### src/rtl/alu_seq_pkg.sv
// Shared definitions for the ALU instruction sequencer: state codes, opcode map,
// ALU function codes, instruction classes and the control-strobe bundle.
package alu_seq_pkg;

    localparam logic [3:0] ST_IDLE = 4'd0;
    localparam logic [3:0] ST_T0   = 4'd1;
    localparam logic [3:0] ST_T1   = 4'd2;
    localparam logic [3:0] ST_T2   = 4'd3;
    localparam logic [3:0] ST_T3   = 4'd4;
    localparam logic [3:0] ST_T4   = 4'd5;
    localparam logic [3:0] ST_T5   = 4'd6;
    localparam logic [3:0] ST_HALT = 4'd7;

    typedef enum logic [3:0] {
        S_IDLE = ST_IDLE,
        S_T0   = ST_T0,
        S_T1   = ST_T1,
        S_T2   = ST_T2,
        S_T3   = ST_T3,
        S_T4   = ST_T4,
        S_T5   = ST_T5,
        S_HALT = ST_HALT
    } state_t;

    localparam logic [4:0] OP_ADD  = 5'b00011;
    localparam logic [4:0] OP_SUB  = 5'b00100;
    localparam logic [4:0] OP_AND  = 5'b01010;
    localparam logic [4:0] OP_OR   = 5'b01011;
    localparam logic [4:0] OP_ADDI = 5'b01100;
    localparam logic [4:0] OP_ANDI = 5'b01101;
    localparam logic [4:0] OP_ORI  = 5'b01110;

    localparam logic [3:0] ALU_NOP = 4'd0;
    localparam logic [3:0] ALU_ADD = 4'd1;
    localparam logic [3:0] ALU_SUB = 4'd2;
    localparam logic [3:0] ALU_AND = 4'd3;
    localparam logic [3:0] ALU_OR  = 4'd4;

    typedef enum logic [1:0] {
        CLS_R   = 2'd0,
        CLS_I   = 2'd1,
        CLS_ILL = 2'd2
    } instr_cls_t;

    typedef struct packed {
        logic pc_out;
        logic mar_in;
        logic inc_pc;
        logic pc_in;
        logic read;
        logic mdr_in;
        logic mdr_out;
        logic ir_in;
        logic gra;
        logic grb;
        logic grc;
        logic r_in;
        logic r_out;
        logic y_in;
        logic c_out;
        logic z_in;
        logic zlow_out;
    } ctrl_t;

endpackage

### src/rtl/alu_seq_decode.sv
// Combinational opcode decoder: maps the IR opcode field to an instruction
// class and the ALU function used in T4.
module alu_seq_decode
    import alu_seq_pkg::*;
#(
    parameter int OPCODE_W = 5,
    parameter int ALU_OP_W = 4
) (
    input  logic [OPCODE_W-1:0] opcode,
    output instr_cls_t          cls,
    output logic [ALU_OP_W-1:0] alu_op
);

    // Opcode lookup; anything outside the map is illegal and gets no ALU function.
    always_comb begin
        cls    = CLS_ILL;
        alu_op = ALU_OP_W'(ALU_NOP);
        case (opcode)
            OPCODE_W'(OP_ADD):  begin cls = CLS_R; alu_op = ALU_OP_W'(ALU_ADD); end
            OPCODE_W'(OP_SUB):  begin cls = CLS_R; alu_op = ALU_OP_W'(ALU_SUB); end
            OPCODE_W'(OP_AND):  begin cls = CLS_R; alu_op = ALU_OP_W'(ALU_AND); end
            OPCODE_W'(OP_OR):   begin cls = CLS_R; alu_op = ALU_OP_W'(ALU_OR);  end
            OPCODE_W'(OP_ADDI): begin cls = CLS_I; alu_op = ALU_OP_W'(ALU_ADD); end
            OPCODE_W'(OP_ANDI): begin cls = CLS_I; alu_op = ALU_OP_W'(ALU_AND); end
            OPCODE_W'(OP_ORI):  begin cls = CLS_I; alu_op = ALU_OP_W'(ALU_OR);  end
            default:            begin cls = CLS_ILL; alu_op = ALU_OP_W'(ALU_NOP); end
        endcase
    end

endmodule

### src/rtl/alu_seq_ctrl.sv
// Hardwired fetch/execute sequencer producing datapath strobes per state.
// Optional macro SEQ_SINGLE_STEP_EN adds a Step input gating every advance.
module alu_seq_ctrl
    import alu_seq_pkg::*;
#(
    parameter int IR_W     = 32,
    parameter int OPCODE_W = 5,
    parameter int ALU_OP_W = 4,
    parameter int MEM_WAIT = 0
) (
    input  logic                Clock,
    input  logic                Reset,
    input  logic                Run,
`ifdef SEQ_SINGLE_STEP_EN
    input  logic                Step,
`endif
    input  logic [IR_W-1:0]     IR,
    output logic                PCout,
    output logic                MARin,
    output logic                IncPC,
    output logic                PCin,
    output logic                Read,
    output logic                MDRin,
    output logic                MDRout,
    output logic                IRin,
    output logic                Gra,
    output logic                Grb,
    output logic                Grc,
    output logic                Rin,
    output logic                Rout,
    output logic                Yin,
    output logic                Cout,
    output logic                Zin,
    output logic                Zlowout,
    output logic [ALU_OP_W-1:0] alu_op,
    output logic                instr_done,
    output logic                halted,
    output logic [3:0]          state
);

    localparam logic [3:0] WAIT_INIT = 4'(MEM_WAIT);

    state_t                state_r, state_n;
    logic [3:0]            wait_cnt_r, wait_cnt_n;
    instr_cls_t            cls_r, cls_n;
    logic [ALU_OP_W-1:0]   alu_r, alu_n;
    instr_cls_t            dec_cls_s;
    logic [ALU_OP_W-1:0]   dec_alu_s;
    logic                  step_s;
    ctrl_t                 ctrl_s;
    logic [ALU_OP_W-1:0]   alu_op_s;
    logic                  done_s;
    logic                  halted_s;
    logic                  unused_ir_s;

`ifdef SEQ_SINGLE_STEP_EN
    assign step_s = Step;
`else
    assign step_s = 1'b1;
`endif

    // Only the opcode field is consumed; the operand fields feed the datapath.
    assign unused_ir_s = ^IR[IR_W-OPCODE_W-1:0];

    alu_seq_decode #(
        .OPCODE_W (OPCODE_W),
        .ALU_OP_W (ALU_OP_W)
    ) u_decode (
        .opcode (IR[IR_W-1 -: OPCODE_W]),
        .cls    (dec_cls_s),
        .alu_op (dec_alu_s)
    );

    // State, wait counter and latched decode registers.
    always_ff @(posedge Clock or posedge Reset) begin
        if (Reset) begin
            state_r    <= S_IDLE;
            wait_cnt_r <= 4'd0;
            cls_r      <= CLS_R;
            alu_r      <= ALU_OP_W'(ALU_NOP);
        end else begin
            state_r    <= state_n;
            wait_cnt_r <= wait_cnt_n;
            cls_r      <= cls_n;
            alu_r      <= alu_n;
        end
    end

    // Next-state logic; outside IDLE/HALT every advance is gated by step_s.
    always_comb begin
        state_n    = state_r;
        wait_cnt_n = wait_cnt_r;
        cls_n      = cls_r;
        alu_n      = alu_r;
        case (state_r)
            S_IDLE: begin
                if (Run) state_n = S_T0;
                else     state_n = S_IDLE;
            end
            S_T0: begin
                if (step_s) begin
                    state_n    = S_T1;
                    wait_cnt_n = WAIT_INIT;
                end else begin
                    state_n = S_T0;
                end
            end
            S_T1: begin
                if (!step_s) begin
                    state_n = S_T1;
                end else if (wait_cnt_r == 4'd0) begin
                    state_n = S_T2;
                end else begin
                    wait_cnt_n = wait_cnt_r - 4'd1;
                end
            end
            S_T2: begin
                if (step_s) state_n = S_T3;
                else        state_n = S_T2;
            end
            S_T3: begin
                if (step_s) begin
                    cls_n = dec_cls_s;
                    alu_n = dec_alu_s;
                    if (dec_cls_s == CLS_ILL) state_n = S_HALT;
                    else                      state_n = S_T4;
                end else begin
                    state_n = S_T3;
                end
            end
            S_T4: begin
                if (step_s) state_n = S_T5;
                else        state_n = S_T4;
            end
            S_T5: begin
                if (!step_s)  state_n = S_T5;
                else if (Run) state_n = S_T0;
                else          state_n = S_IDLE;
            end
            S_HALT:  state_n = S_HALT;
            default: state_n = S_IDLE;
        endcase
    end

    // Moore strobe decode; T3 strobes are suppressed when the opcode is illegal.
    always_comb begin
        ctrl_s   = '0;
        alu_op_s = ALU_OP_W'(ALU_NOP);
        done_s   = 1'b0;
        halted_s = 1'b0;
        case (state_r)
            S_IDLE: ctrl_s = '0;
            S_T0: begin
                ctrl_s.pc_out = 1'b1;
                ctrl_s.mar_in = 1'b1;
                ctrl_s.inc_pc = 1'b1;
                ctrl_s.z_in   = 1'b1;
            end
            S_T1: begin
                ctrl_s.zlow_out = 1'b1;
                ctrl_s.pc_in    = 1'b1;
                ctrl_s.read     = 1'b1;
                ctrl_s.mdr_in   = 1'b1;
            end
            S_T2: begin
                ctrl_s.mdr_out = 1'b1;
                ctrl_s.ir_in   = 1'b1;
            end
            S_T3: begin
                if (dec_cls_s != CLS_ILL) begin
                    ctrl_s.grb   = 1'b1;
                    ctrl_s.r_out = 1'b1;
                    ctrl_s.y_in  = 1'b1;
                end else begin
                    ctrl_s = '0;
                end
            end
            S_T4: begin
                alu_op_s    = alu_r;
                ctrl_s.z_in = 1'b1;
                if (cls_r == CLS_R) begin
                    ctrl_s.grc   = 1'b1;
                    ctrl_s.r_out = 1'b1;
                end else begin
                    ctrl_s.c_out = 1'b1;
                end
            end
            S_T5: begin
                ctrl_s.zlow_out = 1'b1;
                ctrl_s.gra      = 1'b1;
                ctrl_s.r_in     = 1'b1;
                done_s          = 1'b1;
            end
            S_HALT:  halted_s = 1'b1;
            default: ctrl_s = '0;
        endcase
    end

    assign PCout      = ctrl_s.pc_out;
    assign MARin      = ctrl_s.mar_in;
    assign IncPC      = ctrl_s.inc_pc;
    assign PCin       = ctrl_s.pc_in;
    assign Read       = ctrl_s.read;
    assign MDRin      = ctrl_s.mdr_in;
    assign MDRout     = ctrl_s.mdr_out;
    assign IRin       = ctrl_s.ir_in;
    assign Gra        = ctrl_s.gra;
    assign Grb        = ctrl_s.grb;
    assign Grc        = ctrl_s.grc;
    assign Rin        = ctrl_s.r_in;
    assign Rout       = ctrl_s.r_out;
    assign Yin        = ctrl_s.y_in;
    assign Cout       = ctrl_s.c_out;
    assign Zin        = ctrl_s.z_in;
    assign Zlowout    = ctrl_s.zlow_out;
    assign alu_op     = alu_op_s;
    assign instr_done = done_s;
    assign halted     = halted_s;
    assign state      = state_r;

endmodule

### config.mk
export PLATFORM = asap7
export DESIGN_NAME = alu_seq_ctrl
export DESIGN_NICKNAME = d
export VERILOG_FILES = /design/src/rtl/alu_seq_pkg.sv /design/src/rtl/alu_seq_decode.sv /design/src/rtl/alu_seq_ctrl.sv
export SDC_FILE = /design/constraint.sdc
export NUM_CORES = 1
export LEC_CHECK = 0
export CAP_MARGIN = 20
export CORE_MARGIN = 0.75
export CORE_UTILIZATION = 64
export CORNER = BC
export DETAILED_ROUTE_END_ITERATION = 6
export DONT_BUFFER_PORTS = 1
export GPL_ROUTABILITY_DRIVEN = 1
export PLACE_DENSITY = 0.82
export SKIP_CTS_REPAIR_TIMING = 1
export SLEW_MARGIN = 40
export SYNTH_ARGS = -nofsm -noshare
export SYNTH_HDL_FRONTEND = slang
export SYNTH_HIERARCHICAL = 1
export SYNTH_MINIMUM_KEEP_SIZE = 0
export SYNTH_SLANG_ARGS = --single-unit
### constraint.sdc
# times in ps, capacitances in fF
create_clock -name Clock -period 370 [get_ports Clock]
set_clock_uncertainty 5 [all_clocks]
set_input_delay 18.5 -clock Clock [delete_from_list [all_inputs] [get_ports Clock]]
set_output_delay 18.5 -clock Clock [all_outputs]
set_load 1 [all_outputs]
# After elaboration in Yosys (flattened, before gate mapping)
# Cells that the tools add are included.
dict set report classes {
  add_sub_neg 1
  n_eq_ne 18
  muxes 25
  reduce_logical 13
}
# cell n
set ops {}
lappend ops {{case mux 4 bit (7 select lines)} 1}
lappend ops {{equality test 5 x 4 -> 1 bit (second input constant)} 5}
lappend ops {{equality test 4 x 3 -> 1 bit (second input constant)} 4}
lappend ops {{2-to-1 mux 1 bit} 12}
lappend ops {{2-to-1 mux 4 bit} 3}
lappend ops {{case mux 3 bit (4 select lines)} 1}
lappend ops {{OR reduction 2 bit} 6}
lappend ops {{equality test 4 x 2 -> 1 bit (second input constant)} 2}
lappend ops {{zero test 4 bit} 2}
lappend ops {{case mux 4 bit (2 select lines)} 1}
lappend ops {{2-to-1 mux 2 bit} 3}
lappend ops {{2-to-1 mux 3 bit} 2}
lappend ops {{inequality test 2 bit (second input constant)} 3}
lappend ops {{equality test 5 x 2 -> 1 bit (second input constant)} 1}
lappend ops {{equality test 5 x 3 -> 1 bit (second input constant)} 1}
lappend ops {{equality test 4 x 1 -> 1 bit (second input constant)} 1}
lappend ops {{case mux 2 bit (2 select lines)} 1}
lappend ops {{OR reduction 4 bit} 1}
lappend ops {{subtractor 4 x 1 -> 4 bit (second input constant)} 1}
lappend ops {{OR reduction 3 bit} 1}
lappend ops {{equality test 2 bit (second input constant)} 1}
lappend ops {{zero test 2 bit} 1}
lappend ops {{case mux 1 bit (2 select lines)} 1}
lappend ops {{AND reduction 2 bit} 1}
lappend ops {{nonzero test 2 bit} 1}
dict set report totals {
  regBits 14
  input_bits 35
  out_inout_bits 27
  elab_cells 61
}

# Longest topological paths before layout
# Gate-level depths: netlist (run 1).
dict set report logic_depth {
  ltp_word 6
  depth_mapped 7
  mapped_depth_nobuf 6
}

# Hierarchy
# The synthesis (run 1) kept the hierarchy.
# module n_inst cells_per_inst area_per_inst_um2 seq_area_each_um2
set modules_own_cells {}
lappend modules_own_cells {alu_seq_ctrl 1 92 12.364 4.928}
lappend modules_own_cells {alu_seq_decode 1 25 2.318 0.000}

# Worst setup path before layout (run 1)
# Ideal clock, no wire load.
dict set report synth_timing {
  path_kind {input to output}
  from {in IR[27]}
  to {out Rout}
  arrival_ps 142.7
  required_ps 346.5
  slack_ps 203.8
  path_stages 6
  path_buffers 1
  path_cell_list {BUFx6f > OA211x2 > OR4x1 > NAND2x1 > AND4x1 > OR2x2}
}
dict set report synth_between {
  elab_chain_cells 6
  word_cells_on_any_way 13
}
# element line
set synth_lines {}
lappend synth_lines {{start: declaration} alu_seq_ctrl.sv:17} ;# input logic [IR_W-1:0] IR,
lappend synth_lines {{equality test 5 x 2 -> 1 bit, or another cell as far along} alu_seq_decode.sv:18} ;# case (opcode)
lappend synth_lines {{OR reduction 4 bit (no source line) or OR reduction 3 bit (tied branches)} n/a}
lappend synth_lines {{case mux 2 bit (2 select lines) (*)} alu_seq_decode.sv:18}
lappend synth_lines {{named net dec_cls_s[1]} alu_seq_ctrl.sv:47} ;# instr_cls_t dec_cls_s;
lappend synth_lines {{inequality test 2 bit (*)} alu_seq_ctrl.sv:170} ;# if (dec_cls_s != CLS_ILL) begin
lappend synth_lines {{2-to-1 mux 2 bit (*)} alu_seq_ctrl.sv:170}
lappend synth_lines {{case mux 1 bit (2 select lines) (*)} alu_seq_ctrl.sv:151} ;# case (state_r)
lappend synth_lines {{end: declaration} alu_seq_ctrl.sv:30} ;# output logic Rout,
# Mark *: on every way through the listed nets, which the timed path passes. The rest lies on a longest branch.

# Final worst setup path (run 1)
dict set report layout_timing {
  from {reg state_r[0] (netlist: state[0])}
  to {out alu_op[1]}
}
dict set report layout_between {
  elab_chain_cells 2
}
# element line
set layout_lines {}
lappend layout_lines {{start: declaration} alu_seq_ctrl.sv:43} ;# state_t state_r, state_n;
lappend layout_lines {{start signal: assignment} alu_seq_ctrl.sv:82} ;# state_r <= state_n;
lappend layout_lines {{equality test 4 x 3 -> 1 bit} alu_seq_ctrl.sv:151}
lappend layout_lines {{2-to-1 mux 4 bit} alu_seq_ctrl.sv:151}
lappend layout_lines {{end: declaration} alu_seq_ctrl.sv:35} ;# output logic [ALU_OP_W-1:0] alu_op,
# No other way between the ends.

==> out/metrics.yaml, run 1 <==
gp_congestion: 0.474
layout-drive-gt1-share_pct: 30.6
via_per_inst: 6.24
dp_hpwl_um: 171
syn_avg_cell_area_um2: 0.125
synth_top_flop_cell: "DFFASRHQNx1"
regToRegSetupSlack_ps: 163
wl_per_cell_um: 1.46
path_class: "reg -> out"
dpl.cell_count: 146
die-area_um2: 39.6
io-pin-count: 62
cts_made_buffers: 3
final_nets: 160
reg2reg_from: "state[1]"
dr.first_iter.drc_count: 16
hp-class: "in -> reg"
synthArstFlopShare_pct: 100
post-place-ws_ps: 168
utilization_pct: 70.6
max_freq_ghz: 4.81
yosys_warnings: 33
clk_latency_ps: 30
worst_slack_ps: 162
fin_tns_setup_ps: 0
row_count: 17
hold_viol_final: 0
slew_violations: 0
cellPowerDensity_nw_per_um2: 21700
vias: 986
mostFrequentLayoutCells: "13 x DFFASRHQNx1, 13 x TIEHIx1, 12 x INVx1, 12 x BUFx2, 9 x NAND2x1"
max-slew-margin-rel_pct: 71.3
cp-end-kind: "output port"
antennaDiodeCount: 0
worstReg2RegEnd: "alu_r[2]"
gr-usage-all-layers_pct: 7.37
cp.required_ps: 347
grt_max_degree: 14
synth.area.top_cells: "DFFASRHQNx1 34%, AND4x1 5.6%, OA21x2 5.6%"
grt_pass1_vias: 910
cts-htree-levels: 1
synth_top_cell_area_share_pct: 33.6
peakVddDrop_mv: 9.51
firstDrtPassIters: 3
clk_pin_slew_ps: 17
crit_top_cell: "NOR2x1"
io_buffers: 0
wl_m2_um: 79
period_needed_ps: 208
grt-ovfl-total: 0
dr_wl_m3_um: 121
die_width_um: 6.29
cpPeakStageDelay_ps: 81
holdWs_ps: 5.28
tightestPinTransition_ps: 91.9
rsz0062_at_grt: "no"
finalWirelength_um: 231
yosys.area.top_type: "DFFASRHQNx1"
stdcell_count: 158
min_to: "alu_r[1]"
synth-seq-cells: 13
fp.dieH_um: 6.29
clockBufferDepth: 2
crit_slowest_cell: "DFFASRHQNx1"
synth_cell_types: 31
setup_viol: 0
start_util_pct: 67.3
synthCells: 117
ys_seq_area_share_pct: 33.6
cp.arrival_ps: 184
grt_pass1_wl_um: 394
syn_area_um2: 14.7
status: "finished, final reports clean"
route.m4.wl_um: 18
antenna_left: 0
core_um2: 21.8
min-delay-start: "IR[31]"
cts_tree: "done"
p_leak_nw: 7.34
crit_chain: "NOR2x1 -> NAND2x1 -> NOR2x1"
max-cap-violations: 0
syn_to_final_growth_pct: 4.87
start_kind: "register"
reg2reg_depth: 4
fin_crit_sh_pct: 56.2
cp_max_fo: 9
cts.sinks: 13
cts_root_buf: "BUFx2"
worstHoldPathCells: 3
drc: 0
dr.max_layer_used: "M5"
## worst max-delay path: cells and delay by family (launching register included)
| family | cells | cell delay [ps] |
|---|---|---|
| and+or+nand+nor | 3 | 70 |
| DFF | 1 | 81 |
## flip-flops by register name (all words and copies together), names as in the netlist
name	count
state	3
cls_r	2
wait_cnt_r	4
alu_r	4
## through the flow
stage          area (um^2)  total power [mW]
5_1_grt               15.4             0.348
3_3_place_gp          14.5             0.299
3_5_place_dp          14.5             0.302
2_1_floorplan         15.2             0.321
4_1_cts               14.8             0.332
6_report              15.4             0.334
## worst max-delay path by stage
stage / slack, ps / to / cells past startpoint / from
6_report: 162 / alu_op[1] / 3 / state[0]
4_1_cts: 163 / alu_op[1] / 3 / state[0]
5_1_grt: 154 / alu_op[1] / 3 / state[0]
3_3_place_gp: 167 / alu_r[3] / 4 / state[1]
2_1_floorplan: 204 / Rout / 6 / IR[27]
3_5_place_dp: 168 / cls_r[0] / 4 / state[1]
## cell families (layout without fill, tap and decap cells)
kind of cell	Yosys count	after routing	share of synthesized area (%)
buffers and inverters	32	27	16.8
and+or+nand+nor	44	44	28.5
AOI/OAI and AO/OA	24	24	19.2
other	3	15	0.894
xor gates and xnor gates	1	1	1.09
DFF	13	13	33.6
## layer usage
| layer | up-vias | GRT usage, % |
|---|---|---|
| M1 | 379 | - |
| M2 | 519 | 14.4 |
| M3 | 65 | 15.3 |
| M4 | 23 | 2.81 |
| M5 | 0 | 3.34 |
| M6 | 0 | 0 |
| M7 | - | 0 |
## synthesized netlist by cell type (2+ instances only)
| cell type | instances |
|---|---|
| BUFx2 | 11 |
| INVx2 | 2 |
| AND4x1 | 8 |
| AOI21x1 | 3 |
| OR4x1 | 2 |
| BUFx6f | 3 |
| INVx1 | 12 |
| BUFx3 | 2 |
| OR2x2 | 2 |
| NOR2x1 | 7 |
| OA211x2 | 4 |
| NAND2x1 | 9 |
| OA21x2 | 8 |
| OR3x1 | 3 |
| TIELOx1 | 2 |
| DFFASRHQNx1 | 13 |
| AND3x1 | 6 |
| AO21x1 | 4 |
| AND2x2 | 4 |
## report_power, final
part	switching, mW	leakage [nW]	internal (mW)
Combinational	0.0849	5.66	0.0828
Clock	0.0170	0.174	0.0144
Sequential	0.0476	1.51	0.0868
Total	0.150	7.34	0.184
## layout make-up
cell class / instances / area (um^2)
Clock buffer: 4 / 0.292
Fill cell: 126 / 6.42
Inverter: 15 / 0.787
Multi-Input combinational cell: 69 / 7.16
Sequential cell: 13 / 4.93
Tap cell: 34 / 0.991
Tie cell: 15 / 0.656
Timing Repair Buffer: 8 / 0.583
Note: power is estimated with default switching activity, not from simulation.
==> inputs of run 2 (changes only) <==
--- a/config.mk
+++ b/config.mk
@@ -7,12 +7,12 @@
 export LEC_CHECK = 0
 export CAP_MARGIN = 20
 export CORE_MARGIN = 0.75
-export CORE_UTILIZATION = 64
+export CORE_UTILIZATION = 62
 export CORNER = BC
 export DETAILED_ROUTE_END_ITERATION = 6
 export DONT_BUFFER_PORTS = 1
 export GPL_ROUTABILITY_DRIVEN = 1
-export PLACE_DENSITY = 0.82
+export PLACE_DENSITY = 0.8
 export SKIP_CTS_REPAIR_TIMING = 1
 export SLEW_MARGIN = 40
 export SYNTH_ARGS = -nofsm -noshare
==> constraint.sdc (replaced) <==
# times in ps, capacitances in fF
create_clock -name Clock -period 216 [get_ports Clock]
set_clock_uncertainty 5 [all_clocks]
set_input_delay 10.8 -clock Clock [delete_from_list [all_inputs] [get_ports Clock]]
set_output_delay 10.8 -clock Clock [all_outputs]
set_load 1 [all_outputs]
==> run 2 against run 1 <==
  * Via count decreased by 0.10%
  * Final cell count increased by 3.2%
  * Register-to-register slack got worse by 140 ps
  * Cell area increased by 2.7%
  * Critical path type unchanged
  * Critical endpoint is now Rout
  * Highest routed layer unchanged
==> out/metrics.yaml, run 2 (same netlist as run 1, synthesis figures left out) <==
die_width_um: 6.37
worstReg2RegEnd: "alu_r[2]"
regToRegSetupSlack_ps: 20
p_sw_share_pct: 43.9
vias: 985
postLayoutCellArea_um2: 15.8
start_util_pct: 65.8
reg2reg_depth: 5
cts_tree: "done"
start_kind: "register"
multi_input_area_um2: 7.16
startpoint: "state[0]"
pwr-share-clk_pct: 9.0
io_buffers: 0
reg2reg_from: "state[1]"
grt_pass1_wl_um: 368
max_freq_ghz: 4.93
dpl.cell_count: 150
crit_chain: "BUFx3 -> NOR2x1 -> AND4x1 -> OR2x2"
fin_crit_sh_pct: 94.0
antenna_left: 0
fillers: 105
cp_max_fo: 6
status: "finished, final reports clean"
cp-end-kind: "output port"
fin_tns_setup_ps: 0
min_to: "state[0]"
seq_area_um2: 4.93
cts.sinks: 13
rsz0062_at_grt: "no"
worstHoldPathCells: 2
seqPwrFrac_pct: 35.0
gr-usage-all-layers_pct: 6.80
io-pin-count: 62
p_leak_nw: 7.66
grt-ovfl-total: 0
cts_made_buffers: 3
via_per_inst: 6.04
stdcell_count: 163
syn_to_final_growth_pct: 7.75
setup_viol: 0
cts_root_buf: "BUFx2"
min-delay-start: "Run"
internal-power_mw: 0.332
period_needed_ps: 203
max-cap-violations: 0
cp.arrival_ps: 187
cp.required_ps: 200
cpPeakStageDelay_ps: 68
slew_violations: 0
clk_pin_slew_ps: 17
core_um2: 22.3
mostFrequentLayoutCells: "13 x DFFASRHQNx1, 13 x TIEHIx1, 13 x BUFx2, 12 x INVx1, 9 x NAND2x1"
final_nets: 165
clockBufferDepth: 2
gp_congestion: 0.490
antennaDiodeCount: 0
placed_cell_area_um2: 14.9
die-area_um2: 40.5
max-slew-margin-rel_pct: 75.8
clk_latency_ps: 30
hold_viol_final: 0
fp.dieH_um: 6.37
grt_pass1_vias: 909
switching_power_mw: 0.259
crit_slowest_cell: "DFFASRHQNx1"
tightestPinTransition_ps: 77.6
grt_max_degree: 14
row_count: 17
path_class: "reg -> out"
wl_per_cell_um: 1.41
hp-class: "in -> reg"
combPwrFrac_pct: 56.0
dr.first_iter.drc_count: 37
firstDrtPassIters: 4
cts-htree-levels: 1
dp_hpwl_um: 169
layout-drive-gt1-share_pct: 33.3
cellPowerDensity_nw_per_um2: 37400
peakVddDrop_mv: 15.6
finalWirelength_um: 230
drc: 0
[run 2: routing by layer]
| layer | up-vias | wire length, um | GRT usage, % |
|---|---|---|---|
| M5 | 0 | 13 | 2.66 |
| M7 | - | 0 | 0 |
| M3 | 65 | 118 | 14.4 |
| M4 | 23 | 22 | 2.57 |
| M2 | 508 | 76 | 13.4 |
| M6 | 0 | 0 | 0 |
| M1 | 389 | - | - |
[run 2: worst max path at each step]
stage / endpoint
floorplan: cls_r[0]
global placement: alu_r[2]
detailed placement: alu_r[0]
CTS: Rout
global route: Rout
finish: Rout
[run 2: worst max-delay path, delay by kind of cell (launching register included)]
kind          cells  cell delay, ps
flops             1              68
buf+inv           1              29
simple gates      3              58
[run 2: cell type report]
| cell class | count | share of cell area, % |
|---|---|---|
| inverters | 15 | 4.98 |
| tie cells | 15 | 4.15 |
| flip-flops and latches | 13 | 31.2 |
| repair buffers | 13 | 6.36 |
| multi-input cells | 69 | 45.3 |
| well taps | 34 | 6.27 |
| clock buffers | 4 | 1.84 |
[run 2: power groups by stage]
stage	clock (mW)	combinational, mW	sequential, mW
after global routing	0.0564	0.348	0.210
after detailed placement	0	0.321	0.209
after global placement	0	0.319	0.208
after CTS	0.0537	0.323	0.207
final	0.0532	0.331	0.207
after floorplan	0	0.359	0.191
[run 2: through the flow]
step	hold WS [ps]	util, %	power (mW)	worst slack (ps)
final	1.67	70.9	0.591	13.0
after global routing	1.13	70.9	0.615	6.54
after CTS	-21.2	68.0	0.583	12.9
after detailed placement	12.3	66.7	0.530	37.9
after global placement	12.2	66.7	0.527	36.8
after floorplan	8.35	-	0.549	52.7
==> inputs of run 3 (changes only) <==
--- a/config.mk
+++ b/config.mk
@@ -13,6 +13,7 @@
 export DONT_BUFFER_PORTS = 1
 export GPL_ROUTABILITY_DRIVEN = 1
 export PLACE_DENSITY = 0.8
+export RECOVER_POWER = 25
 export SKIP_CTS_REPAIR_TIMING = 1
 export SLEW_MARGIN = 40
 export SYNTH_ARGS = -nofsm -noshare
==> constraint.sdc (replaced) <==
# times in ps, capacitances in fF
create_clock -name Clock -period 230 [get_ports Clock]
set_clock_uncertainty 5 [all_clocks]
set_input_delay 11.5 -clock Clock [delete_from_list [all_inputs] [get_ports Clock]]
set_output_delay 11.5 -clock Clock [all_outputs]
set_load 1 [all_outputs]
==> run 3 against run 2 <==
  * Sequential share of layout area fell by 0.14 points
  * Worst setup slack improved by 13 ps
  * Non-clock buffer count fell by 1
  * Critical path depth did not move
  * Clock power rose by 45%
  * Count of clock-buffer cells in the layout did not move
  * Die area did not move
==> out/metrics.yaml, run 3 (same netlist as run 1, synthesis figures left out) <==
io_buffers: 0
cellPowerDensity_nw_per_um2: 36600
dr.first_iter.drc_count: 11
antenna_left: 0
route.m4.wl_um: 23
cp-end-kind: "output port"
clk_pin_slew_ps: 19
start_util_pct: 65.8
cp_num_cells: 4
reg2reg_depth: 5
clockBufferDepth: 2
max-cap-violations: 0
hold_viol_final: 0
cp_top_family: "flip-flops"
row_count: 17
die-area_um2: 40.5
cp_max_fo: 6
wl_m2_um: 72
fp.dieH_um: 6.37
crit_slowest_cell: "DFFASRHQNx1"
grt_pass1_vias: 956
tightestPinTransition_ps: 76.7
dr.max_layer_used: "M5"
period_needed_ps: 204
syn_to_final_growth_pct: 8.24
dr_wl_m3_um: 134
cts_root_buf: "BUFx2"
hp-class: "in -> reg"
firstDrtPassIters: 2
crit_chain: "BUFx3 -> NOR2x1 -> AND4x1 -> OR2x2"
layout-drive-gt1-share_pct: 32.8
setup_viol: 0
io-pin-count: 62
core_um2: 22.3
finalWirelength_um: 246
slew_violations: 0
wl_per_cell_um: 1.52
fin_crit_sh_pct: 88.9
cts.sinks: 13
mostFrequentLayoutCells: "13 x DFFASRHQNx1, 13 x TIEHIx1, 12 x INVx1, 12 x BUFx2, 9 x NAND2x1"
path_class: "reg -> out"
cpPeakStageDelay_ps: 69
cts_made_buffers: 3
holdWs_ps: 1.19
cts-htree-levels: 1
via_per_inst: 6.44
grt_max_degree: 14
cp.arrival_ps: 188
grt-ovfl-total: 0
status: "finished, final reports clean"
crit_buf_inv: 1
p_leak_nw: 7.76
clk_latency_ps: 31
die_width_um: 6.37
max-slew-margin-rel_pct: 76.0
start_kind: "register"
drc: 0
fillers: 131
postLayoutCellArea_um2: 15.9
gp_congestion: 0.487
cts_tree: "done"
report.power.total_mw: 0.582
placed_cell_area_um2: 14.8
final_nets: 164
vias: 1043
grt_pass1_wl_um: 388
dp_hpwl_um: 186
peakVddDrop_mv: 15.4
worstHoldPathCells: 2
gr-usage-all-layers_pct: 7.38
max_freq_ghz: 4.89
cp.required_ps: 214
rsz0062_at_grt: "no"
antennaDiodeCount: 0
fin_tns_setup_ps: 0
## run 3: final cells by class
cell class | count | area (um^2) | area share, %
clock buffers | 4 | 0.452 | 2.84
repair buffers | 12 | 0.919 | 5.78
flip-flops and latches | 13 | 4.93 | 31.0
tie cells | 15 | 0.656 | 4.13
well taps | 34 | 0.991 | 6.24
multi-input cells | 69 | 7.16 | 45.0
inverters | 15 | 0.787 | 4.95
## run 3: worst paths after layout
kind	startpoint	to	slack (ps)
min in group asynchronous	Reset	alu_r[2]	5
min reg2reg	wait_cnt_r[3]	wait_cnt_r[3]	35
min	Run	state[0]	1
max in group asynchronous	Reset	wait_cnt_r[1]	203
max reg2reg	state[1]	alu_r[2]	35
max	state[0]	Rout	26
## run 3: where the power goes
group	internal, mW	switching, mW
registers	0.139	0.0561
logic	0.146	0.162
clock network	0.0468	0.0306
total	0.333	0.249
## run 3: routing by layer
layer / track usage [%] / vias to the layer above
M3: 16.2 / 73
M6: 0 / 0
M4: 3.29 / 30
M2: 12.9 / 553
M7: 0 / -
M5: 3.51 / 0
M1: - / 387
## run 3: stage by stage
step,util [%],std cells,setup slack [ps]
final,71.2,162,25.6
after global routing,71.2,162,20.9
after CTS,68.3,153,26.1
after detailed placement,66.3,149,51.4
after global placement,66.3,149,51.0
after floorplan,-,129,66.7
